File: src/rtl/vga_pattern_pkg.sv
// Shared definitions for the VGA test-pattern generator.
//   - coordinate and bar-index widths
//   - RGB565 colour constants and the bar palette lookup
//   - display mode encoding
package vga_pattern_pkg;

    localparam int COORD_W = 10;  // pic_x / pic_y width
    localparam int IDX_W   = 4;   // bar index width, holds 0..9

    localparam logic [15:0] RGB_RED    = 16'hF800;
    localparam logic [15:0] RGB_ORANGE = 16'hFC00;
    localparam logic [15:0] RGB_YELLOW = 16'hFFE0;
    localparam logic [15:0] RGB_GREEN  = 16'h07E0;
    localparam logic [15:0] RGB_CYAN   = 16'h07FF;
    localparam logic [15:0] RGB_BLUE   = 16'h001F;
    localparam logic [15:0] RGB_PURPLE = 16'hF81F;
    localparam logic [15:0] RGB_BLACK  = 16'h0000;
    localparam logic [15:0] RGB_WHITE  = 16'hFFFF;
    localparam logic [15:0] RGB_GRAY   = 16'hD69A;

    typedef enum logic [1:0] {
        MODE_VBAR   = 2'd0,
        MODE_HBAR   = 2'd1,
        MODE_CHECK  = 2'd2,
        MODE_SCROLL = 2'd3
    } mode_e;

    // Bar colour for a bar index; indices past the 10-entry palette are black.
    function automatic logic [15:0] palette(input logic [IDX_W-1:0] idx);
        case (idx)
            4'd0:    palette = RGB_RED;
            4'd1:    palette = RGB_ORANGE;
            4'd2:    palette = RGB_YELLOW;
            4'd3:    palette = RGB_GREEN;
            4'd4:    palette = RGB_CYAN;
            4'd5:    palette = RGB_BLUE;
            4'd6:    palette = RGB_PURPLE;
            4'd7:    palette = RGB_BLACK;
            4'd8:    palette = RGB_WHITE;
            4'd9:    palette = RGB_GRAY;
            default: palette = RGB_BLACK;
        endcase
    endfunction

endpackage

File: src/rtl/vga_pattern_gen_bar.sv
// Divider-free bar tracker: counts pixels (or lines) inside the current bar
// and steps the bar index every LEN advances, saturating at NUM-1 so the
// remainder pixels past the last full bar keep the last bar's colour.
// Ports:
//   clk, rst_n  clock, async active-low reset
//   clr         restart at bar 0 (has priority over adv)
//   adv         advance one pixel/line
//   idx         bar index AFTER this cycle's clr/adv (combinational next state)
//   pos         position inside the bar AFTER this cycle's clr/adv
module vga_bar_counter
    import vga_pattern_pkg::*;
#(
    parameter int LEN = 64,
    parameter int NUM = 10
) (
    input  logic               clk,
    input  logic               rst_n,
    input  logic               clr,
    input  logic               adv,
    output logic [IDX_W-1:0]   idx,
    output logic [COORD_W-1:0] pos
);
    localparam logic [COORD_W-1:0] POS_LAST = COORD_W'(LEN - 1);
    localparam logic [IDX_W-1:0]   IDX_LAST = IDX_W'(NUM - 1);

    logic [IDX_W-1:0]   idx_q, idx_d;
    logic [COORD_W-1:0] pos_q, pos_d;

    // NOTE: every variable gets a default at the top of always_comb so no path leaves it unassigned (no latch).
    always_comb begin
        idx_d = idx_q;
        pos_d = pos_q;
        if (clr) begin
            idx_d = '0;
            pos_d = '0;
        end else if (adv) begin
            if (pos_q == POS_LAST) begin
                pos_d = '0;
                if (idx_q != IDX_LAST) idx_d = idx_q + 1'b1;
            end else begin
                pos_d = pos_q + 1'b1;
            end
        end
    end

    // NOTE: sequential state uses non-blocking assignments so all registers update together at the edge.
    always_ff @(posedge clk or negedge rst_n) begin
        if (!rst_n) begin
            idx_q <= '0;
            pos_q <= '0;
        end else begin
            idx_q <= idx_d;
            pos_q <= pos_d;
        end
    end

    // Exposing the next state lets the pixel at x=LEN already see bar 1.
    assign idx = idx_d;
    assign pos = pos_d;

endmodule

File: src/rtl/vga_pattern_gen.sv
// Multi-mode VGA test-pattern generator (vertical bars, horizontal bars,
// checkerboard, scrolling vertical bars) with frame-synchronous mode switch.
// Ports:
//   vga_clk, rst_n   pixel clock, async active-low reset
//   pic_valid        coordinates are in the active area this cycle
//   pic_x, pic_y     active-area coordinates (pic_x steps +1 per valid cycle)
//   mode_sel         requested mode, captured on mode_req
//   mode_req         one-cycle request pulse
//   pic_data         registered RGB565 pixel, one cycle after the coordinates
//   mode_cur         mode currently on screen
module vga_pattern_gen
    import vga_pattern_pkg::*;
#(
    parameter int H_VALID     = 640,
    parameter int V_VALID     = 480,
    parameter int BAR_NUM     = 10,
    parameter int CHECK_SHIFT = 5,
    parameter int SCROLL_DIV  = 4
) (
    input  logic               vga_clk,
    input  logic               rst_n,
    input  logic               pic_valid,
    input  logic [COORD_W-1:0] pic_x,
    input  logic [COORD_W-1:0] pic_y,
    input  logic [1:0]         mode_sel,
    input  logic               mode_req,
    output logic [15:0]        pic_data,
    output logic [1:0]         mode_cur
);
    localparam int BAR_W = H_VALID / BAR_NUM;
    localparam int BAR_H = V_VALID / BAR_NUM;
    localparam int FRM_W = (SCROLL_DIV > 1) ? $clog2(SCROLL_DIV) : 1;
    localparam int SUM_W = IDX_W + 1;

    localparam logic [COORD_W-1:0] X_LAST   = COORD_W'(H_VALID - 1);
    localparam logic [COORD_W-1:0] Y_LAST   = COORD_W'(V_VALID - 1);
    localparam logic [FRM_W-1:0]   FRM_LAST = FRM_W'(SCROLL_DIV - 1);
    localparam logic [IDX_W-1:0]   OFS_LAST = IDX_W'(BAR_NUM - 1);
    localparam logic [SUM_W-1:0]   NUM_EXT  = SUM_W'(BAR_NUM);

    logic [15:0]      pic_data_q, pic_data_d;
    mode_e            mode_q, mode_d;
    mode_e            pend_mode_q, pend_mode_d;
    logic             pend_vld_q, pend_vld_d;
    logic [FRM_W-1:0] frm_cnt_q, frm_cnt_d;
    logic [IDX_W-1:0] scroll_ofs_q, scroll_ofs_d;
    logic [IDX_W-1:0] row_bar_q, row_bar_d;

    logic               x_clr, y_clr, y_adv, fe;
    logic [IDX_W-1:0]   x_idx, y_idx;
    logic [COORD_W-1:0] x_pos_unused, y_pos_unused;
    logic [SUM_W-1:0]   scroll_sum;
    logic [IDX_W-1:0]   scroll_idx;
    logic [15:0]        colour;

    assign x_clr = pic_valid && (pic_x == '0);
    assign y_clr = x_clr && (pic_y == '0);
    assign y_adv = pic_valid && (pic_x == X_LAST);
    assign fe    = y_adv && (pic_y == Y_LAST);

    vga_bar_counter #(.LEN(BAR_W), .NUM(BAR_NUM)) u_xbar (
        .clk   (vga_clk),
        .rst_n (rst_n),
        .clr   (x_clr),
        .adv   (pic_valid),
        .idx   (x_idx),
        .pos   (x_pos_unused)
    );

    vga_bar_counter #(.LEN(BAR_H), .NUM(BAR_NUM)) u_ybar (
        .clk   (vga_clk),
        .rst_n (rst_n),
        .clr   (y_clr),
        .adv   (y_adv),
        .idx   (y_idx),
        .pos   (y_pos_unused)
    );

    // Colour selection. The y counter steps on the last pixel of a line, so
    // its next-state value already points at the following line there; the
    // row's bar is therefore sampled at x=0 and held for the whole line.
    always_comb begin
        row_bar_d  = x_clr ? y_idx : row_bar_q;
        scroll_sum = SUM_W'(x_idx) + SUM_W'(scroll_ofs_q);
        // Both operands are below BAR_NUM, so one subtract completes the modulo.
        scroll_idx = (scroll_sum >= NUM_EXT) ? IDX_W'(scroll_sum - NUM_EXT)
                                             : IDX_W'(scroll_sum);
        colour = RGB_BLACK;
        case (mode_q)
            MODE_VBAR:   colour = palette(x_idx);
            MODE_HBAR:   colour = palette(row_bar_d);
            MODE_CHECK:  colour = (pic_x[CHECK_SHIFT] ^ pic_y[CHECK_SHIFT]) ? RGB_WHITE : RGB_BLACK;
            MODE_SCROLL: colour = palette(scroll_idx);
            default:     colour = RGB_BLACK;
        endcase
        pic_data_d = pic_valid ? colour : RGB_BLACK;
    end

    // Mode request, frame-boundary switch and scroll offset.
    always_comb begin
        mode_d       = mode_q;
        pend_mode_d  = pend_mode_q;
        pend_vld_d   = pend_vld_q;
        frm_cnt_d    = frm_cnt_q;
        scroll_ofs_d = scroll_ofs_q;
        if (fe) begin
            if (frm_cnt_q == FRM_LAST) begin
                frm_cnt_d    = '0;
                scroll_ofs_d = (scroll_ofs_q == OFS_LAST) ? '0 : scroll_ofs_q + 1'b1;
            end else begin
                frm_cnt_d = frm_cnt_q + 1'b1;
            end
            if (pend_vld_q) begin
                mode_d     = pend_mode_q;
                pend_vld_d = 1'b0;
                // Entering scroll mode always starts from an unshifted pattern.
                if (pend_mode_q == MODE_SCROLL && mode_q != MODE_SCROLL) scroll_ofs_d = '0;
            end
        end
        // Placed after the fe handling: a request in the fe cycle survives
        // the clear of pend_vld and waits for the next frame end.
        if (mode_req) begin
            pend_mode_d = mode_e'(mode_sel);
            pend_vld_d  = 1'b1;
        end
    end

    always_ff @(posedge vga_clk or negedge rst_n) begin
        if (!rst_n) begin
            pic_data_q   <= RGB_BLACK;
            mode_q       <= MODE_VBAR;
            pend_mode_q  <= MODE_VBAR;
            pend_vld_q   <= 1'b0;
            frm_cnt_q    <= '0;
            scroll_ofs_q <= '0;
            row_bar_q    <= '0;
        end else begin
            pic_data_q   <= pic_data_d;
            mode_q       <= mode_d;
            pend_mode_q  <= pend_mode_d;
            pend_vld_q   <= pend_vld_d;
            frm_cnt_q    <= frm_cnt_d;
            scroll_ofs_q <= scroll_ofs_d;
            row_bar_q    <= row_bar_d;
        end
    end

    assign pic_data = pic_data_q;
    assign mode_cur = mode_q;

endmodule
File: config.mk
export PLATFORM = ihp-sg13g2
export DESIGN_NAME = vga_pattern_gen
export DESIGN_NICKNAME = d
export VERILOG_FILES = /design/src/rtl/vga_pattern_pkg.sv /design/src/rtl/vga_pattern_gen_bar.sv /design/src/rtl/vga_pattern_gen.sv
export SDC_FILE = /design/constraint.sdc
export NUM_CORES = 1
export LEC_CHECK = 0
export BUFFER_PORTS_ARGS = -buffer_cell sg13g2_buf_2
export CORE_UTILIZATION = 50
export DETAILED_ROUTE_END_ITERATION = 8
export PLACE_DENSITY = 0.74
export SLEW_MARGIN = 20
export SYNTH_ARGS = -nofsm -noshare
export SYNTH_HDL_FRONTEND = slang
export SYNTH_HIERARCHICAL = 1
export SYNTH_SLANG_ARGS = --single-unit
File: constraint.sdc
create_clock -name vga_clk -period 3.3 [get_ports vga_clk]
set_clock_uncertainty 0.2 [all_clocks]
set_input_delay 0.825 -clock vga_clk [delete_from_list [all_inputs] [get_ports vga_clk]]
set_output_delay 0.825 -clock vga_clk [all_outputs]
set_load 0.02 [all_outputs]
File: ihp-sg13g2_excerpts/config.mk
# Some lines of ihp-sg13g2/config.mk
# The design's config.mk overrides what is set with ?=.
export DONT_USE_CELLS += \
sg13g2_lgcp_1 \
sg13g2_sighold \
sg13g2_slgcp_1 \
sg13g2_dfrbp_2
export IO_PLACER_V ?= Metal2
export IO_PLACER_H ?= Metal3
export MIN_ROUTING_LAYER    ?= Metal2
export MAX_ROUTING_LAYER    ?= Metal5
File: ihp-sg13g2_excerpts/tech.lef
# Some lines of ihp-sg13g2/lef/sg13g2_tech.lef
LAYER Metal2
  TYPE ROUTING ;
  DIRECTION VERTICAL ;
  PITCH 0.48 ;
  WIDTH 0.20 ;
END Metal2
LAYER Metal3
  TYPE ROUTING ;
  DIRECTION HORIZONTAL ;
  PITCH 0.42 ;
  WIDTH 0.20 ;
END Metal3
LAYER Metal4
  TYPE ROUTING ;
  DIRECTION VERTICAL ;
  PITCH 0.48 ;
  WIDTH 0.20 ;
END Metal4
LAYER Metal5
  TYPE ROUTING ;
  DIRECTION HORIZONTAL ;
  PITCH 0.42 ;
  WIDTH 0.20 ;
END Metal5
# Some lines of ihp-sg13g2/lef/sg13g2_stdcell.lef
SITE CoreSite
  CLASS CORE ;
  SIZE 0.48 BY 3.78 ;
END CoreSite
File: ihp-sg13g2_excerpts/setRC.tcl
# Some lines of ihp-sg13g2/setRC.tcl
# kohm/um and pF/um, for estimates until the routed wires are extracted.
set_layer_rc -layer Metal2 -resistance 2.53519E-03 -capacitance 1.69121E-04
set_layer_rc -layer Metal3 -resistance 1.54329E-03 -capacitance 1.82832E-04
set_layer_rc -layer Metal4 -resistance 6.31424E-04 -capacitance 1.66454E-04
set_layer_rc -layer Metal5 -resistance 6.84051E-04 -capacitance 8.57431E-05
set_wire_rc -signal -resistance 2.07259E-03 -capacitance 1.73072E-04
set_wire_rc -clock -resistance 2.48603E-03 -capacitance 1.44812E-04
File: ihp-sg13g2_excerpts/cells.lib
/* An excerpt, not the whole library; the values are those that the flow read. Cells: for some kinds
   of gate, the type with the most total area after synthesis of the first run. Some cells of the
   worst setup path after layout of the first run are included. Some of that path's arcs have their
   delay table, in full. Where several tables fit an arc's edges, the slowest sets its delay; tables
   that set no delay on this path are left out. Everything else is left out. */
/* ihp-sg13g2/lib/sg13g2_stdcell_typ_1p20V_25C.lib */
library (sg13g2_stdcell_typ_1p20V_25C) {
  delay_model : table_lookup;
  capacitive_load_unit (1,pf);
  leakage_power_unit : "1pW";
  time_unit : "1ns";
  voltage_unit : "1V";
  nom_temperature : 25;
  nom_voltage : 1.2;
  operating_conditions (sg13g2_stdcell_typ_1p20V_25C) {
    process : 1;
    temperature : 25;
    voltage : 1.2;
  }
  lu_table_template (TIMING_DELAY_7x7ds1) {
    variable_1 : input_net_transition;
    variable_2 : total_output_net_capacitance;
  }
  cell (sg13g2_a22oi_1) {
    area : 10.8486;
    pin (Y) {
      direction : "output";
      function : "!((A1*A2)+(B1*B2))";
      max_capacitance : 0.3;
      timing () {
        related_pin : "A2";
        timing_sense : negative_unate;
        timing_type : combinational;
        when : "(A1 * B1)";
        cell_fall (TIMING_DELAY_7x7ds1) {
          index_1 ("0.0186, 0.0966, 0.174, 0.3294, 0.6408, 1.263, 2.5074");
          index_2 ("0.001, 0.0234, 0.039, 0.0648, 0.108, 0.18, 0.3");
          values ( \
            "0.0483823, 0.143352, 0.207556, 0.313234, 0.489833, 0.783476, 1.27286", \
            "0.0785711, 0.180684, 0.24529, 0.35105, 0.527692, 0.821877, 1.31111", \
            "0.0991092, 0.213344, 0.280313, 0.387183, 0.563914, 0.857796, 1.34772", \
            "0.128457, 0.267354, 0.341973, 0.455268, 0.635353, 0.929886, 1.41931", \
            "0.169431, 0.35269, 0.443231, 0.572798, 0.768603, 1.07312, 1.56514", \
            "0.22376, 0.479604, 0.596449, 0.759849, 0.99071, 1.33081, 1.84813", \
            "0.296955, 0.653392, 0.818748, 1.03711, 1.3335, 1.7479, 2.33821" \
          );
        }
      }
    }
    pin (A1) {
      direction : "input";
      capacitance : 0.00310361;
    }
    pin (A2) {
      direction : "input";
      capacitance : 0.00309569;
    }
    pin (B1) {
      direction : "input";
      capacitance : 0.00303787;
    }
    pin (B2) {
      direction : "input";
      capacitance : 0.00301539;
    }
  }
  cell (sg13g2_buf_1) {
    area : 7.2576;
    pin (X) {
      direction : "output";
      function : "A";
      max_capacitance : 0.3;
      timing () {
        related_pin : "A";
        timing_sense : positive_unate;
        timing_type : combinational;
        cell_rise (TIMING_DELAY_7x7ds1) {
          index_1 ("0.0186, 0.0966, 0.174, 0.3294, 0.6408, 1.263, 2.5074");
          index_2 ("0.001, 0.0234, 0.039, 0.0648, 0.108, 0.18, 0.3");
          values ( \
            "0.0497009, 0.115315, 0.158891, 0.230819, 0.350969, 0.551218, 0.884669", \
            "0.0829743, 0.149228, 0.192875, 0.26469, 0.385024, 0.585176, 0.91895", \
            "0.103788, 0.170779, 0.214343, 0.286279, 0.406452, 0.606907, 0.940268", \
            "0.132908, 0.202704, 0.246186, 0.317797, 0.437829, 0.63809, 0.971759", \
            "0.172056, 0.249008, 0.292117, 0.363637, 0.483223, 0.683356, 1.01661", \
            "0.224761, 0.315172, 0.358203, 0.429152, 0.5489, 0.747993, 1.08054", \
            "0.295565, 0.406667, 0.45348, 0.525325, 0.64542, 0.845755, 1.1786" \
          );
        }
      }
    }
    pin (A) {
      direction : "input";
      capacitance : 0.00226339;
    }
  }
  cell (sg13g2_dfrbpq_1) {
    area : 48.9888;
    cell_leakage_power : 510.516;
    pin (Q) {
      direction : "output";
      function : "IQ";
      max_capacitance : 0.3;
    }
    pin (CLK) {
      direction : "input";
      capacitance : 0.00276968;
    }
    pin (D) {
      direction : "input";
      capacitance : 0.00141962;
    }
    pin (RESET_B) {
      direction : "input";
      capacitance : 0.00508666;
    }
    ff (IQ,IQN) {
      clear : "RESET_B'";
      clocked_on : "CLK";
      next_state : "D";
    }
  }
  cell (sg13g2_mux2_1) {
    area : 18.144;
    cell_leakage_power : 246.339;
    pin (X) {
      direction : "output";
      function : "(!S*A0)+(S*A1)";
      max_capacitance : 0.3;
    }
    pin (A0) {
      direction : "input";
      capacitance : 0.00278055;
    }
    pin (A1) {
      direction : "input";
      capacitance : 0.00288461;
    }
    pin (S) {
      direction : "input";
      capacitance : 0.00505031;
    }
  }
  cell (sg13g2_nor2_1) {
    area : 7.2576;
    cell_leakage_power : 82.9235;
    pin (Y) {
      direction : "output";
      function : "!(A+B)";
      max_capacitance : 0.3;
    }
    pin (A) {
      direction : "input";
      capacitance : 0.00304068;
    }
    pin (B) {
      direction : "input";
      capacitance : 0.00291906;
    }
  }
  cell (sg13g2_o21ai_1) {
    area : 9.072;
    cell_leakage_power : 126.64;
    pin (Y) {
      direction : "output";
      function : "!((A1+A2)*B1)";
      max_capacitance : 0.3;
    }
    pin (A1) {
      direction : "input";
      capacitance : 0.00337155;
    }
    pin (A2) {
      direction : "input";
      capacitance : 0.0033406;
    }
    pin (B1) {
      direction : "input";
      capacitance : 0.00320963;
    }
  }
}
Word-level counts from Yosys, hierarchy flattened

Memories as Yosys holds them, arrays and structs flattened.
Cells that the tools add are included.

Order comparisons: 1
Add/sub/neg operators: 8
Bitwise operators: 1
Equality and inequality tests: 13
Reduce and logical (&&, ||, !) cells: 12
Multiplexer cells: 26

Operator list:

| kind                                                              | number |
|---|---|
| one-hot mux 16 bit (4 select lines)                               | 1 |
| 2-to-1 mux 10 bit                                                 | 6 |
| 2-to-1 mux 4 bit                                                  | 14 |
| 2-to-1 mux 16 bit                                                 | 2 |
| adder 10 x 1 -> 10 bit, second input constant                     | 2 |
| equality test 10 x 6 -> 1 bit, second input constant              | 2 |
| logical NOT 10 bit                                                | 2 |
| adder 4 x 1 -> 4 bit, second input constant                       | 3 |
| equality test 10 bit, second input constant                       | 1 |
| equality test 10 x 9 -> 1 bit, second input constant              | 1 |
| equality test 2 bit, second input constant                        | 4 |
| != test 4 bit, second input constant                              | 2 |
| nonzero test 2 bit                                                | 3 |
| adder 4 x 4 -> 5 bit                                              | 1 |
| greater-or-equal comparator 5 x 4 -> 1 bit, second input constant | 1 |
| logical AND 1 bit                                                 | 5 |
| equality test 4 bit, second input constant                        | 1 |
| subtractor 4 bit, second input constant                           | 1 |
| adder 2 x 1 -> 2 bit, second input constant                       | 1 |
| equality test 2 x 1 -> 1 bit, second input constant               | 1 |
| logical NOT 2 bit                                                 | 1 |
| 2-to-1 mux 1 bit                                                  | 2 |
| 2-to-1 mux 2 bit                                                  | 1 |
| != test 2 bit, second input constant                              | 1 |
| other kinds (2)                                                   | 2 |

ROM bits: 768
Input bits: 26
Output and inout bits: 18
Register bits after elaboration: 59
Word-level logic and storage cells: 75
Memories kept: 3

Memories:

| memory          | depth | bits a word | read ports | clocked after memory_dff | write ports | line                  | RTL |
|---|---|---|---|---|---|---|---|
| (no name shown) | 16    | 16          | 1          | 0                        | 0           | vga_pattern_pkg.sv:30 | `case (idx)` |
| (no name shown) | 16    | 16          | 1          | 0                        | 0           | vga_pattern_pkg.sv:30 |  |
| (no name shown) | 16    | 16          | 1          | 0                        | 0           | vga_pattern_pkg.sv:30 |  |

Logic depth before layout (Yosys ltp)

Gate-level depths: netlist of the first run.
An unclocked memory read counts as a cell.

Depth in word-level cells: 11
Mapped depth: 15
Mapped depth without buffers: 14

Cells and area by module

Netlist of the first run, hierarchy kept.

By module, submodules not included:

| module                   | area an instance (um^2) | times used | cells each |
|---|---|---|---|
| vga_pattern_gen          | 3539.7                  | 1          | 259 |
| vga_bar_counter (u_ybar) | 1288.2                  | 1          | 73 |
| vga_bar_counter (u_xbar) | 1264.6                  | 1          | 73 |

Worst setup path after synthesis of the first run

OpenSTA, ideal clock, no wires.

Path type: input to register
Start point: in pic_x[8]
End point: reg pic_data_q[9] (netlist: pic_data[9])
Arrival: 2.862 ns
Stages on the path: 14
Slack: 0.100 ns
Library setup time: 0.138 ns
Buffers on the path: 2
Cells stage by stage: or2_1 or2_1 nor3_1 and4_1 buf_4 nand4_1 or3_1 a21oi_1 mux2_1 buf_2 mux2_1 a221oi_1 and2_1 a221oi_1

Elaborated cells between the ends (all ways): 18
Those cells by class: add/sub: 2; order compare: 1; eq/ne: 1; mux: 7; reduce/logical: 4; memory: 3

RTL lines:

| what                                | line                      | RTL |
|---|---|---|
| from (decl)                         | vga_pattern_gen.sv:23     | `input logic [COORD_W-1:0] pic_x,` |
| equality test 10 bit                | vga_pattern_gen.sv:58     | `assign y_adv = pic_valid && (pic_x == X_LAST);` |
| logical AND 1 bit                   | vga_pattern_gen.sv:58     |  |
| net y_adv                           | vga_pattern_gen.sv:49     | `logic x_clr, y_clr, y_adv, fe;` |
| 2-to-1 mux 4 bit                    | vga_pattern_gen_bar.sv:36 | `end else if (adv) begin` |
| 2-to-1 mux 4 bit                    | vga_pattern_gen_bar.sv:33 | `if (clr) begin` |
| net y_idx[2]                        | vga_pattern_gen.sv:50     | `logic [IDX_W-1:0] x_idx, y_idx;` |
| 2-to-1 mux 4 bit                    | vga_pattern_gen.sv:83     | `row_bar_d = x_clr ? y_idx : row_bar_q;` |
| net row_bar_d[2]                    | vga_pattern_gen.sv:47     | `logic [IDX_W-1:0] row_bar_q, row_bar_d;` |
| memory (16 x 16 bit)                | n/a                       |  |
| one-hot mux 16 bit (4 select lines) | vga_pattern_gen.sv:89     | `case (mode_q)` |
| 2-to-1 mux 16 bit                   | vga_pattern_gen.sv:96     | `pic_data_d = pic_valid ? colour : RGB_BLACK;` |
| to (signal assigned)                | vga_pattern_gen.sv:138    | `pic_data_q <= pic_data_d;` |
| to (decl)                           | vga_pattern_gen.sv:41     | `logic [15:0] pic_data_q, pic_data_d;` |

The timed path passes the listed nets, and every way through them passes these cells.
A chain may end at the register's enable or synchronous reset.

Worst setup path in the final report of the first run

Start point: in pic_valid
End point: reg pic_data_q[2] (netlist: pic_data[2])

Longest elaborated chain between the ends: 8
Elaborated cells between the ends (all ways): 17
Those cells by class: add/sub: 2; order compare: 1; mux: 8; reduce/logical: 3; memory: 3

Ends and longest elaborated chain:

| what                                                                                  | line                                             | RTL |
|---|---|---|
| from (decl)                                                                           | vga_pattern_gen.sv:22                            | `input logic pic_valid,` |
| 2-to-1 mux 4 bit / logical AND 1 bit (equally long branches)                          | vga_pattern_gen_bar.sv:36, vga_pattern_gen.sv:56 |  |
| 2-to-1 mux 4 bit (*)                                                                  | vga_pattern_gen_bar.sv:33                        |  |
| net x_idx[0]                                                                          | vga_pattern_gen.sv:50                            |  |
| adder 4 x 4 -> 5 bit                                                                  | vga_pattern_gen.sv:84                            | `scroll_sum = SUM_W'(x_idx) + SUM_W'(scroll_ofs_q);` |
| subtractor 4 bit / greater-or-equal comparator 5 x 4 -> 1 bit (equally long branches) | vga_pattern_gen.sv:86                            | `scroll_idx = (scroll_sum >= NUM_EXT) ? IDX_W'(scroll_sum - NUM_EXT)` |
| 2-to-1 mux 4 bit                                                                      | vga_pattern_gen.sv:86                            |  |
| memory (16 x 16 bit)                                                                  | n/a                                              |  |
| one-hot mux 16 bit (4 select lines) (*)                                               | vga_pattern_gen.sv:89                            |  |
| 2-to-1 mux 16 bit (*)                                                                 | vga_pattern_gen.sv:96                            |  |

Mark *: on every way through the listed nets, which the timed path passes. The rest lies on a longest branch.

Cells and area after synthesis of the first run, for the excerpt's cell types

Cells by type:

| library cell     | number | area (um^2) |
|---|---|---|
| dfrbpq_1         | 50     | 2449.4 |
| nor2_1           | 46     | 333.8 |
| o21ai_1          | 31     | 281.2 |
| mux2_1           | 15     | 272.2 |
| buf_1            | 14     | 101.6 |
| a22oi_1          | 6      | 65.1 |
| other types (31) | 243    | 2589.1 |
| all cells        | 405    | 6092.5 |

Cell delays on the worst setup path of the routed design of the first run

Extracted parasitics: loads include the wires, and delays are computed at the effective capacitance, not at the whole load.

Path type: input to register
Input arrival: 0.8250 ns

Arcs:

| library cell | arc   | edge in and out | input wire delay (ns) | slew at the input (ns) | fanout | load capacitance (pF) | arc delay (ns) |
|---|---|---|---|---|---|---|---|
| buf_2        | A->X  | rise->rise      | 0.0000                | 0.0001                 | 5      | 0.0248                | 0.0834 |
| nand4_1      | D->Y  | rise->fall      | 0.0002                | 0.0595                 | 4      | 0.0158                | 0.2147 |
| nor3_1       | B->Y  | fall->rise      | 0.0002                | 0.2016                 | 3      | 0.0110                | 0.2137 |
| a21oi_1      | A1->Y | rise->fall      | 0.0000                | 0.1897                 | 1      | 0.0042                | 0.1080 |
| nor3_1       | C->Y  | fall->rise      | 0.0000                | 0.0726                 | 4      | 0.0224                | 0.2668 |
| a22oi_1      | A2->Y | rise->fall      | 0.0005                | 0.3072                 | 2      | 0.0072                | 0.1618 |
| a221oi_1     | C1->Y | fall->rise      | 0.0001                | 0.1000                 | 2      | 0.0110                | 0.1668 |
| buf_1        | A->X  | rise->rise      | 0.0002                | 0.1988                 | 5      | 0.0221                | 0.1719 |
| or2_1        | A->X  | rise->rise      | 0.0002                | 0.0989                 | 2      | 0.0110                | 0.1238 |
| o21ai_1      | B1->Y | rise->fall      | 0.0002                | 0.0548                 | 1      | 0.0048                | 0.0580 |
| a22oi_1      | A2->Y | fall->rise      | 0.0000                | 0.0526                 | 4      | 0.0162                | 0.1644 |
| buf_1        | A->X  | rise->rise      | 0.0002                | 0.1693                 | 2      | 0.0110                | 0.1323 |
| buf_1        | A->X  | rise->rise      | 0.0002                | 0.0567                 | 2      | 0.0076                | 0.0853 |
| a21o_1       | A1->X | rise->rise      | 0.0000                | 0.0406                 | 1      | 0.0052                | 0.1040 |
| nand3_1      | C->Y  | rise->fall      | 0.0000                | 0.0406                 | 1      | 0.0049                | 0.0880 |
| a21oi_1      | A2->Y | fall->rise      | 0.0000                | 0.0786                 | 1      | 0.0029                | 0.0882 |

Arrival: 3.0582 ns
Required time: 3.1999 ns
Slack: 0.1417 ns

==> results of run 1 <==
through the flow:
step | total power (W) | setup WS [ps] | instances | setup TNS, ps | util (%)
floorplan | 0.00103 | 99.8 | 405 | 0 | -
global placement | 0.00108 | 49.7 | 462 | 0 | 55.6
detailed placement | 0.00108 | -10.5 | 462 | -19.5 | 55.6
CTS | 0.00132 | 224 | 477 | 0 | 57.0
global route | 0.00137 | -2.60 | 479 | -2.60 | 57.1
finish | 0.00131 | 142 | 479 | 0 | 57.1
logic make-up after synthesis:
kind of cell / synth area share (%)
and+or+nand+nor: 28.6
muxes: 4.79
xor gates and xnor gates: 6.43
DFF: 40.2
buffers and inverters: 6.25
AOI/OAI and AO/OA: 13.8
final timing paths:
check	end	start	slack (ps)	cells past startpoint
min in group asynchronous	frm_cnt_q[0]	rst_n	610	1
setup reg to reg	pic_data[2]	u_xbar/pos_q[0]	600	15
hold / removal	frm_cnt_q[1]	frm_cnt_q[1]	100	1
setup / recovery	pic_data[2]	pic_valid	140	16
max in group asynchronous	pic_data[13]	rst_n	1520	4
hold reg to reg	frm_cnt_q[1]	frm_cnt_q[1]	100	1
registers in the layout, summed over array words and instances (netlist names):
name,cells
pend_vld_q,1
row_bar_q,4
u_ybar/pos_q,10
u_xbar/idx_q,4
pic_data,7
scroll_ofs_q,4
frm_cnt_q,2
u_xbar/pos_q,10
pend_mode_q,2
mode_cur,2
u_ybar/idx_q,4
layout by cell type (no fill, tap or decap):
cell type / count
dfrbpq_1: 50
buf_2: 44
mux2_2: 1
nor4_2: 2
nand3_1: 11
nor2b_1: 6
buf_4: 9
a22oi_1: 6
or4_1: 4
or2_1: 6
and2_2: 2
and2_1: 9
and3_1: 4
nor3_1: 21
or3_1: 3
xor2_1: 9
xnor2_1: 18
inv_1: 18
nand4_1: 12
or2_2: 2
nor4_1: 6
inv_2: 1
nand2_1: 37
nor2_1: 46
buf_1: 41
a21oi_1: 27
nor2_2: 1
mux2_1: 15
o21ai_1: 31
a21o_1: 8
a21oi_2: 1
and4_1: 4
nand3b_1: 6
a221oi_1: 9
nand2b_1: 9
area by class of cell:
cell class	count	area share, %
Clock buffer	9	1.97
Multi-Input combinational cell	316	49.1
Clock inverter	6	0.492
Timing Repair Buffer	85	10.5
Inverter	13	1.09
Sequential cell	50	36.9
worst register-to-register path, stage delays in order, from the launching register on:
cell and delay [ps]:
dfrbpq_1 220, nand4_1 220, nor3_1 210, a21oi_1 110
nor3_1 270, a22oi_1 160, a221oi_1 170, buf_1 170
or2_1 120, o21ai_1 60, a22oi_1 160, buf_1 130
buf_1 90, a21o_1 100, nand3_1 90, a21oi_1 90
report_power, final:
| group | internal (W) | switching, W |
|---|---|---|
| Sequential | 0.000872 | 0.0000240 |
| Clock | 0.000106 | 0.000132 |
| Combinational | 0.0000823 | 0.0000971 |
| Total | 0.00106 | 0.000253 |
layer usage:
metal / vias to the layer above / share of wire (%) / GRT usage (%)
Metal1: 1605 / - / -
Metal4: 7 / 4.3 / 0.0872
Metal2: 1348 / 54 / 18.8
Metal5: - / 0.36 / 0
Metal3: 86 / 41 / 10.7
==> results.md, run 1 <==
Clock network:
- The H-tree depth reported by CTS is 3.
- The hold-fix buffer count after cts is 0.
- The cell at the root of the clock tree is buf_4.
- The clock slew seen by the registers of the worst setup and hold paths is around 50 ps.
- TritonCTS built the clock tree.
- The count of buffers added by post-CTS timing repair for setup is 0.
- The clock drives 50 sinks.
- The number of clock buffers inserted by TritonCTS is 9.
- At the later pin of the worst-skew pair, clock insertion delay measures ~230 ps.
- Counting along the longest clock path gives a buffer depth of 2.
- The number of gates resized after CTS was 0.

Routing:
- The final route contains 3,046 vias.
- The Metal4 wirelength from detailed routing is 465 µm.
- The routed wire length on Metal3 is between 4 and 5 mm.
- The length of the first detailed-routing pass in iterations is 4.
- The routed via count divided by cell count is roughly 6.4.
- The number of design rule violations left after detail routing is 0.
- In this run, the number of DRC markers left after iteration 0 of detailed routing was roughly 210.
- The Metal2 wire length is approximately 6 mm.
- The post-detailed-route wirelength per cell is around 23 µm.
- The detail route stage leaves a number of antenna-violating nets equal to 0.
- The wire length reported by the detailed router is between 10 and 15 mm.

Flow run:
- The max-cap check violation count is 0.

Placement:
- The total placed instance area is approximately 6500 µm².
- The weighted congestion reported at the end of routability-driven placement is 0.506.
- Input and output buffers added on the ports amount to 43.
- The HPWL after detailed placement is approximately 8.6 mm.

Logic synthesis:
- The flip-flop cell with the highest count after synthesis is dfrbpq_1.
- Of the synthesized area, sequential elements account for between 40% and 50%.
- The most common cell in the synthesized netlist is dfrbpq_1.
- The number of distinct library cells after synthesis is 37.
- Sorting the synthesized cells by area gives the leading types as dfrbpq_1 40%, nor2_1 5.5%, o21ai_1 4.6%.
- Counting flops and latches in the post-synthesis netlist gives 50.
- The average instance in the mapped netlist occupies around 15 µm².
- The synthesized netlist cell count is ~400.
- By count the netlist is led by 50 x dfrbpq_1, 46 x nor2_1, 37 x nand2_1.
- The biggest area contributor in the post-synthesis netlist is dfrbpq_1.
- The net count after synthesis is between 400 and 500.
- The netlist area before placement is between 6000 and 7000 µm².
- For this run, the number of Yosys warnings is 5.
- In this run the biggest area consumer among cell types represents roughly two fifths of the synthesized area.

Layout:
- The multi-input combinational cells in the finished layout cover a total of between 3000 and 4000 µm².
- After filler insertion, the fill cell instance count of the layout stands at roughly 640.
- From synthesis to final layout, the design area changed by 9.05%.
- The fraction of final layout cells sized beyond drive strength 1 is 13.2%.
- The number of antenna diodes in the final layout is 0.
- The number of nets at the end of the flow is approximately 500.
- The final instance area is between 6000 and 7000 µm².
- The footprint of the flip-flops and latches is roughly 2400 µm².

Worst hold path:
- In this run the worst hold path is classified as reg -> reg.

Setup path:
- For the worst setup path, the data arrival time is a little over 3000 ps.
- The required time of the critical path is 3200 ps.
- Along the worst path, the maximum fanout reaches 5.
- STA classifies the critical path endpoint as a flop.
- The cell with the most instances on the worst path is buf_1.
- The gate family responsible for the most delay along the worst path is simple AND/OR/NAND/NOR gates.
- The number of buffers and inverters on the critical path is 4.
- For this run, the slowest stage of the critical path takes ~270 ps.
- The worst setup path is launched from an input pin.
- Among all stages on the critical path, the largest delay is contributed by nor3_1.
- The critical path in this run is classified as in -> reg.
- Walking the worst path, the cells encountered are buf_2 -> nand4_1 -> nor3_1 -> a21oi_1 -> nor3_1 -> a22oi_1 -> a221oi_1 -> buf_1 -> or2_1 -> o21ai_1 -> a22oi_1 -> buf_1 -> buf_1 -> a21o_1 -> nand3_1 -> a21oi_1.

Timing:
- The number of max-slew violations in the final report was 0.
- The worst path needs 3160 ps of the cycle, external delays included.
- The max-fanout violation count is 0.
- The worst pin sits at a relative slew slack of 80.7%.
- Static timing analysis puts the maximum clock frequency at 317 MHz.
- The share of the clock period used by the worst path is ~96%.
- The final hold violation count is 0.
- For the pin with the worst max-slew slack, the measured transition is between 400 and 500 ps.
- Setup violations remaining at the end of the flow were counted as 0.
- The tightest hold path in the finished design has a slack of 98.1 ps.

Global routing:
- Summed over all layers, the global routing overflow is 0.
- The number of antenna violations at the first check in global routing was 0.
- The first global-routing pass estimated ~18 mm of wire.
- The number of global-route vias before repair came to approximately 3,000.
- The combined global-route utilization of all metal layers is 7.15%.
- Entering global routing, the biggest net connects 9 pins.

Floorplan:
- The core region is between 10,000 and 15,000 µm².
- The initial utilization of the core area, before any placement, comes to 52.4%.
- The die extent in x is ~150 µm.
- The die is 145 µm tall.
- During I/O placement, the number of pins put on the boundary was 44.
- The total number of placement rows is 28.
- The area of the die is around 21,000 µm².
- Across the placement rows, the number of tap cells is 0.

Power:
- In this run the power density over the cells is between 150 and 200 nW/µm².
- IR analysis of the VDD net gives a maximum drop of 1.73 mV.
- The leakage dissipation is approximately 340 nW.

Status:
- The run finished with clean final reports.
No activity file was read; power rests on OpenSTA's default activity.
==> run 2: changes to the inputs <==
- ABC_AREA: default -> 1
- PLACE_DENSITY: 0.74 -> 0.75
==> results.md, run 2 <==
Status:
- The run finished with clean final reports.

Timing:
- The maximum clock frequency is 336 MHz.
- For the pin with the worst max-slew slack, the measured transition is ~240 ps.
- The worst-case headroom to the max-slew limit is 90.2%.
- The final hold violation count is 0.
- After routing, the total negative slack on setup checks comes to 0 ps.
- Of the available clock period, the critical path in the final layout requires 90.2%.
- Setup violations remaining at the end of the flow were counted as 0.
- Setup repair after global routing left no endpoint under its margin.
- The smallest clock period supported by the final layout is computed as a little under 3000 ps.
- The max-fanout violation count came to 0.
- The number of max-slew violations in the final report is 0.

Power:
- IR analysis of the VDD net gives a maximum drop of approximately 2.7 mV.
- The power density over the cells is about 270 nW/µm².
- The power after layout is 0.00160 W.
- In this run the static leakage power is roughly 300 nW.

Layout:
- The library cell used most frequently in the layout, excluding fill and tap cells, is inv_1.
- The area growth from synthesis to final layout is 10.8%.
- The number of antenna diodes is 0.
- The post-route netlist has between 20% and 30% of its cells at a drive strength greater than 1.
- Summing all multi-input logic gate instances after layout gives roughly 2500 µm².
- The number of nets at the end of the flow is approximately 480.
- In the layout the commonest cells are 66 x inv_1, 61 x nand2_1, 50 x dfrbpq_1.
- The fill cell total of the finished layout is 614.
- Summing all flip-flop and latch instances after layout gives between 2000 and 2500 µm².

Routing:
- The final route contains between 2,000 and 3,000 vias.
- After detailed routing, the average wire length per cell comes to slightly below 20 µm.
- Using the TritonRoute via totals, the vias-per-cell ratio works out to around 5.7.
- The detail route stage leaves a number of antenna-violating nets equal to 0.
- The detailed router finished its first iteration with between 100 and 150 violations.
- In the routed design, unresolved DRC markers number 0.
- The length of the first detailed-routing pass in iterations is 4.
- After detailed routing, the total wire length is around 9 mm.

Setup path:
- Along the worst path, the maximum fanout reaches 5.
- The peak per-stage delay on the critical path is between 200 and 250 ps.
- Walking the worst path, the cells encountered are buf_2 -> inv_8 -> nor4_1 -> and3_1 -> nand2_2 -> nor2b_2 -> nand2_2 -> nor2_2 -> nand2_2 -> a21oi_1 -> nor2_1 -> nor2_1 -> inv_1 -> o21ai_1 -> nand2b_1 -> nand2_1 -> nand3b_1 -> a21oi_2 -> nor3_1 -> a21oi_1.
- The number of buffers and inverters on the critical path is 3.
- The worst setup path is launched from an input pin.
- The required time of the critical path is 3210 ps.
- The cell with the largest stage delay on the worst path is o21ai_1.
- By instance count, the cell type seen most on the critical path is nand2_2.
- STA classifies the critical path endpoint as a flop.
- The data arrival time of the critical path is 2890 ps.
- The critical path is of the in -> reg type.
- The gate family responsible for the most delay along the worst path is simple AND/OR/NAND/NOR gates.

Clock network:
- The H-tree depth reported by CTS is 3.
- Once the clock tree was built, the resizer swapped 0 gates to a different size.
- TritonCTS built the clock tree.
- The clock slew seen by the registers of the worst setup and hold paths is about 50 ps.
- Clock latency on the worst-skew pair, taken at its later pin, is around 240 ps.
- After clock tree synthesis, the setup repair step added 0 buffers.
- The buffer levels on the longest clock path is 2.
- The number of clock buffers added by TritonCTS is 9.
- Hold repair after CTS inserted 0 buffers.
- The cell at the root of the clock tree is buf_4.
- The number of sinks handled by clock tree synthesis is 50.

Logic synthesis:
- A synthesized cell averages roughly 14 µm².
- Ranked by total cell area, the synthesized netlist is headed by dfrbpq_1 45%, nand2_1 8.2%, inv_1 6.0%.
- Counting distinct cell types in the post-synthesis netlist gives 29.
- The proportion of netlist area held by the largest area contributor is approximately 45%.
- The netlist area before placement is around 5400 µm².
- The cell type with the largest total area after synthesis is dfrbpq_1.
- The net count after synthesis is 423.
- Counting instances in the post-synthesis netlist gives the leading cell types as 61 x nand2_1, 60 x inv_1, 50 x dfrbpq_1.
- The portion of the post-synthesis area used by sequential elements is a little under half.
- The synthesized design contains 50 register bits.
- The flip-flop cell with the highest count after synthesis is dfrbpq_1.
- The most repeated cell in the gate-level netlist after synthesis is nand2_1.
- The number of warnings printed during yosys synthesis is 5.
- Synthesis handed over a netlist of ~400 instances.

Placement:
- Input and output buffers added on the ports amount to 43.
- After legalization and detailed placement, the total HPWL measured about 7.5 mm.
- At the end of routability-driven placement, the weighted congestion stood at around 0.50.

Floorplan:
- The initialized floorplan defines 27 standard-cell rows.
- The placeable core area is approximately 11,000 µm².
- The die is ~140 µm tall.
- The number of tapcells is 0.
- The die extent in x is 139 µm.
- 44 I/O pins were placed.
- The die covers around 19,000 µm².
- The initial standard-cell utilization of the core is around half.

Global routing:
- In the global route stage, Metal2 resource usage came out at a little under a fifth.
- The Metal4 track demand over resource is 0%.
- The peak-usage layer in the global routing report is Metal2.
- The number of antenna violations at the first check in global routing came to 0.
- The Metal3 track demand over resource is 9.30%.
- Entering global routing, the biggest net connects 9 pins.
- Global routing used between 6 and 7% of the available tracks across all layers.
- The global-route wire length before repair is roughly 15 mm.
- The number of global-route vias before repair is about 2,500.
- Global routing finished with a remaining overflow of 0.

Flow run:
- The max-cap check violation count is 0.

Worst hold path:
- The worst min-delay path category is reg -> reg.
[run 2: cell families after synthesis]
group | after synthesis | synth area share (%)
AO/OA/AOI/OAI | 56 | 9.84
AND/OR/NAND/NOR | 208 | 34.0
XOR/XNOR | 9 | 2.42
buffers and inverters | 73 | 7.99
multiplexers | 1 | 0.370
flip-flops | 50 | 45.3
[run 2: where the power goes]
group,internal [W],switching (W)
sequential,0.000888,0.0000227
clock,0.000106,0.000133
combinational,0.000177,0.000275
total,0.00117,0.000431
[run 2: cell type report]
cell class                      instances  share of cell area (%)
Inverter                               63                    6.00
Clock buffer                            9                    2.18
Clock inverter                          6                   0.546
Sequential cell                        50                    40.9
Timing Repair Buffer                   57                    8.22
Multi-Input combinational cell        274                    42.1
[run 2: per-stage QoR]
step / setup WS, ps / std cells / utilization (%) / hold slack (ps) / cell area (µm²)
floorplan: 299 / 397 / - / 60.4 / 5400
global placement: 199 / 444 / 55.3 / 72.2 / 5820
detailed placement: 110 / 444 / 55.3 / 92.6 / 5820
CTS: 348 / 459 / 56.8 / 108 / 5980
global route: 78.1 / 459 / 56.8 / 122 / 5980
finish: 325 / 459 / 56.8 / 104 / 5980
[run 2: worst register-to-register path: stages, from the launching register on]
cell and delay, ps:
dfrbpq_1 200, nand2_1 90, inv_1 50, nand4_1 220, nor3_2 160, nand3_1 160, nand2b_2 50, nor2b_2 170
xor2_1 180, inv_1 50, nand3_1 60, nand3_1 130, nand2_1 70, nand2_2 100, nand2_1 50, nand2_1 60
nand2_1 60, nand3_1 100, nand2_1 50, nand2_1 50, a21oi_1 70
[run 2: path summary, 6_finish.rpt]
kind                            cells past startpoint  slack [ps]         endpoint       startpoint
worst max register to register                     20         850      pic_data[8]  u_xbar/pos_q[2]
worst min register to register                      1         100     frm_cnt_q[0]     frm_cnt_q[0]
worst max-delay path                               20         320     pic_data[10]        pic_valid
max in group asynchronous                           3        1770     pic_data[10]            rst_n
worst min-delay path                                1         100     frm_cnt_q[0]     frm_cnt_q[0]
min in group asynchronous                           1         600  u_ybar/pos_q[2]            rst_n
[run 2: metal layers]
| metal | up-vias | share of wire, % | wire length [µm] |
|---|---|---|---|
| Metal4 | 0 | 1.5 | 141 |
| Metal3 | 32 | 39 | 3570 |
| Metal5 | - | 0 | 0 |
| Metal1 | 1432 | - | - |
| Metal2 | 1136 | 59 | 5410 |
==> run 3: changes to the inputs <==
- ABC_AREA: 1 -> default
- BUFFER_PORTS_ARGS: -buffer_cell sg13g2_buf_2 -> -buffer_cell sg13g2_buf_4
- PLACE_DENSITY: 0.75 -> 0.74
==> results.md, run 3 (synthesis results as in run 1) <==
Status:
- The run finished with clean final reports.

Global routing:
- Entering global routing, the biggest net connects 9 pins.
- The global-route wire length before repair is about 18 mm.
- The combined global-route utilization of all metal layers is ~7.3%.
- The number of global-route vias before repair is roughly 3,100.
- The total overflow left after global routing is 0.
- The number of antenna violations at the first check in global routing is 0.

Setup path:
- The endpoint identified for the worst register-to-register timing path is pic_data[9].
- STA classifies the critical path startpoint as an input pin.
- STA puts the critical path data arrival time at roughly 3000 ps.
- The kind of capture point of the worst setup path is a flop.
- The largest fanout of any net on the critical path is 7.
- Data on the critical path is required at its endpoint by 3190 ps.
- The setup slack of the worst register-to-register path is around 600 ps.
- The cell depth of the worst flop-to-flop path is 15.
- The startpoint identified for the worst register-to-register timing path is u_xbar/pos_q[0].
- The classification of the worst setup path is in -> reg.

Routing:
- The violation count after the first detailed-routing iteration is ~220.
- In this run the remaining antenna-violating nets after routing total 0.
- The pre-antenna-repair detailed-routing pass consisted of 4 iterations.
- The wire length reported by the detailed router is 11.0 mm.
- After detailed routing, the number of remaining DRC violations is 0.
- Using the TritonRoute via totals, the vias-per-cell ratio works out to about 6.4.
- The detailed router placed between 3,000 and 4,000 vias in this run.
- After detailed routing, the average wire length per cell comes to ~23 µm.

Power:
- The leakage dissipation is approximately 330 nW.
- Overall power consumption after layout is estimated at ~0.0013 W.
- The power density over the cells is around 190 nW/µm².
- The worst-case IR drop observed on VDD is ~1.8 mV.

Layout:
- The area growth from synthesis to final layout is 13.8%.
- The library cells used most frequently in the layout, excluding fill and tap cells, are 53 x buf_4, 50 x dfrbpq_1, 46 x nor2_1.
- The fill cell total of the finished layout is 621.
- The area of combinational cells with multiple inputs is roughly 3300 µm².
- The most frequent standard cell in the layout excluding fill and tap cells is buf_4.
- The fraction of final layout cells sized beyond drive strength 1 is between 10% and 20%.
- The number of nets at the end of the flow is 505.
- The number of antenna diodes in the final layout is 0.
- Across the whole layout, storage elements account for around 2400 µm².

Flow run:
- The tool flagged a number of max-cap violations equal to 0.

Timing:
- At the pin with the least slew margin, the transition time is roughly 500 ps.
- The worst-case headroom to the max-slew limit is 79.7%.
- The max-fanout violation count is 0.
- Setup repair after global routing left no endpoint under its margin.
- After layout, the worst path uses 93.9% of the clock period.
- After layout, the minimum clock period comes to between 3000 and 4000 ps.
- The hold slack is 97.4 ps.
- The number of max-slew violations in the final report came to 0.
- Setup violations remaining at the end of the flow were counted as 0.
- The final hold violation count is 0.
- The maximum clock frequency is about 320 MHz.

Worst hold path:
- The worst hold path terminates at frm_cnt_q[1].
- Counting instances, the worst hold path has a depth of 1.
- The launch instance of the worst min-delay path is frm_cnt_q[1].
- The path class of the tightest hold or removal check is reg -> reg.

Floorplan:
- The die covers 21,100 µm².
- The flow inserted 0 tap cells.
- Measured along the y axis, the die boundary spans 145 µm.
- The die extent in x is roughly 150 µm.
- After floorplanning, the core was sized to cover approximately 12,000 µm².
- For this configuration, the core starts out at a cell density of between 50% and 60%.
- The number of top-level design ports is between 40 and 50.
- The total number of placement rows is 28.

Placement:
- At the end of routability-driven placement, the weighted congestion stood at 0.504.
- The HPWL after detailed placement is about 9 mm.
- The count of buffers from port buffering is 43.

Clock network:
- The later pin in the worst-skew pair is clocked with a latency of 230 ps.
- TritonCTS built the clock tree.
- The cell at the root of the clock tree is buf_4.
- The buffer levels on the longest clock path is 2.
- The clock slew seen by the registers of the worst setup and hold paths is about 50 ps.
- CTS built an H-tree with a depth of 3.
- Counting every sink on the clock net gives 50.
- Buffers inserted during clock tree synthesis total 9.
==> run 3: metal layers <==
layer | wire (µm) | GRT usage, %
Metal2 | 5950 | 19.5
Metal3 | 4610 | 11.0
Metal4 | 363 | 0
Metal5 | 37 | 0
==> run 3: critical path, stage by stage <==
cell and delay, ps:
buf_4 70, nand4_1 90, buf_4 110, or4_1 260, o21ai_1 120, a21oi_1 170
or2_2 210, a221oi_1 140, buf_1 170, nor4_1 80, nor3_1 130, a22oi_1 190
buf_1 120, mux2_1 130, nand2b_1 60, a221oi_1 120
==> run 3: report_power, final <==
part | internal (W) | total (W) | switching [W]
sequential | 0.000872 | 0.000896 | 0.0000245
combinational | 0.0000959 | 0.000196 | 0.000100
clock | 0.000106 | 0.000241 | 0.000135
total | 0.00107 | 0.00133 | 0.000260
==> run 3: metrics by stage <==
| step | setup WS (ps) | util [%] | cell area, µm² | instances | TNS, ps |
|---|---|---|---|---|---|
| 3_5_place_dp | -62.6 | 57.7 | 6720 | 464 | -105 |
| 5_1_grt | 23.7 | 59.6 | 6930 | 483 | 0 |
| 2_1_floorplan | 99.8 | - | 6090 | 405 | 0 |
| 4_1_cts | 182 | 59.1 | 6880 | 479 | 0 |
| 6_report | 203 | 59.6 | 6930 | 483 | 0 |
| 3_3_place_gp | 15.4 | 57.7 | 6720 | 464 | 0 |
==> run 3: how the worst max path moves through the flow <==
stage | end | cells after the start | start | slack, ps
2_1_floorplan | pic_data[9] | 14 | pic_x[8] | 100
3_3_place_gp | pic_data[2] | 15 | pic_valid | 20
3_5_place_dp | pic_data[2] | 15 | pic_valid | -60
4_1_cts | pic_data[2] | 15 | pic_valid | 180
5_1_grt | pic_data[9] | 16 | pic_valid | 20
6_report | pic_data[9] | 16 | pic_valid | 200
==> run 3: layout make-up <==
type	instances	area share [%]
clock buffers	9	1.88
clock inverters	6	0.471
inverters	13	1.05
multi-input cells	316	47.3
flip-flops and latches	50	35.3
repair buffers	89	13.9
==> run 3: what timing repair did <==
item	4_1_cts	5_1_grt
gates resized for setup	0	2
hold buffers	0	0
endpoints found under the hold margin	0	0
setup buffers	0	4
endpoints found under the setup margin	0	7
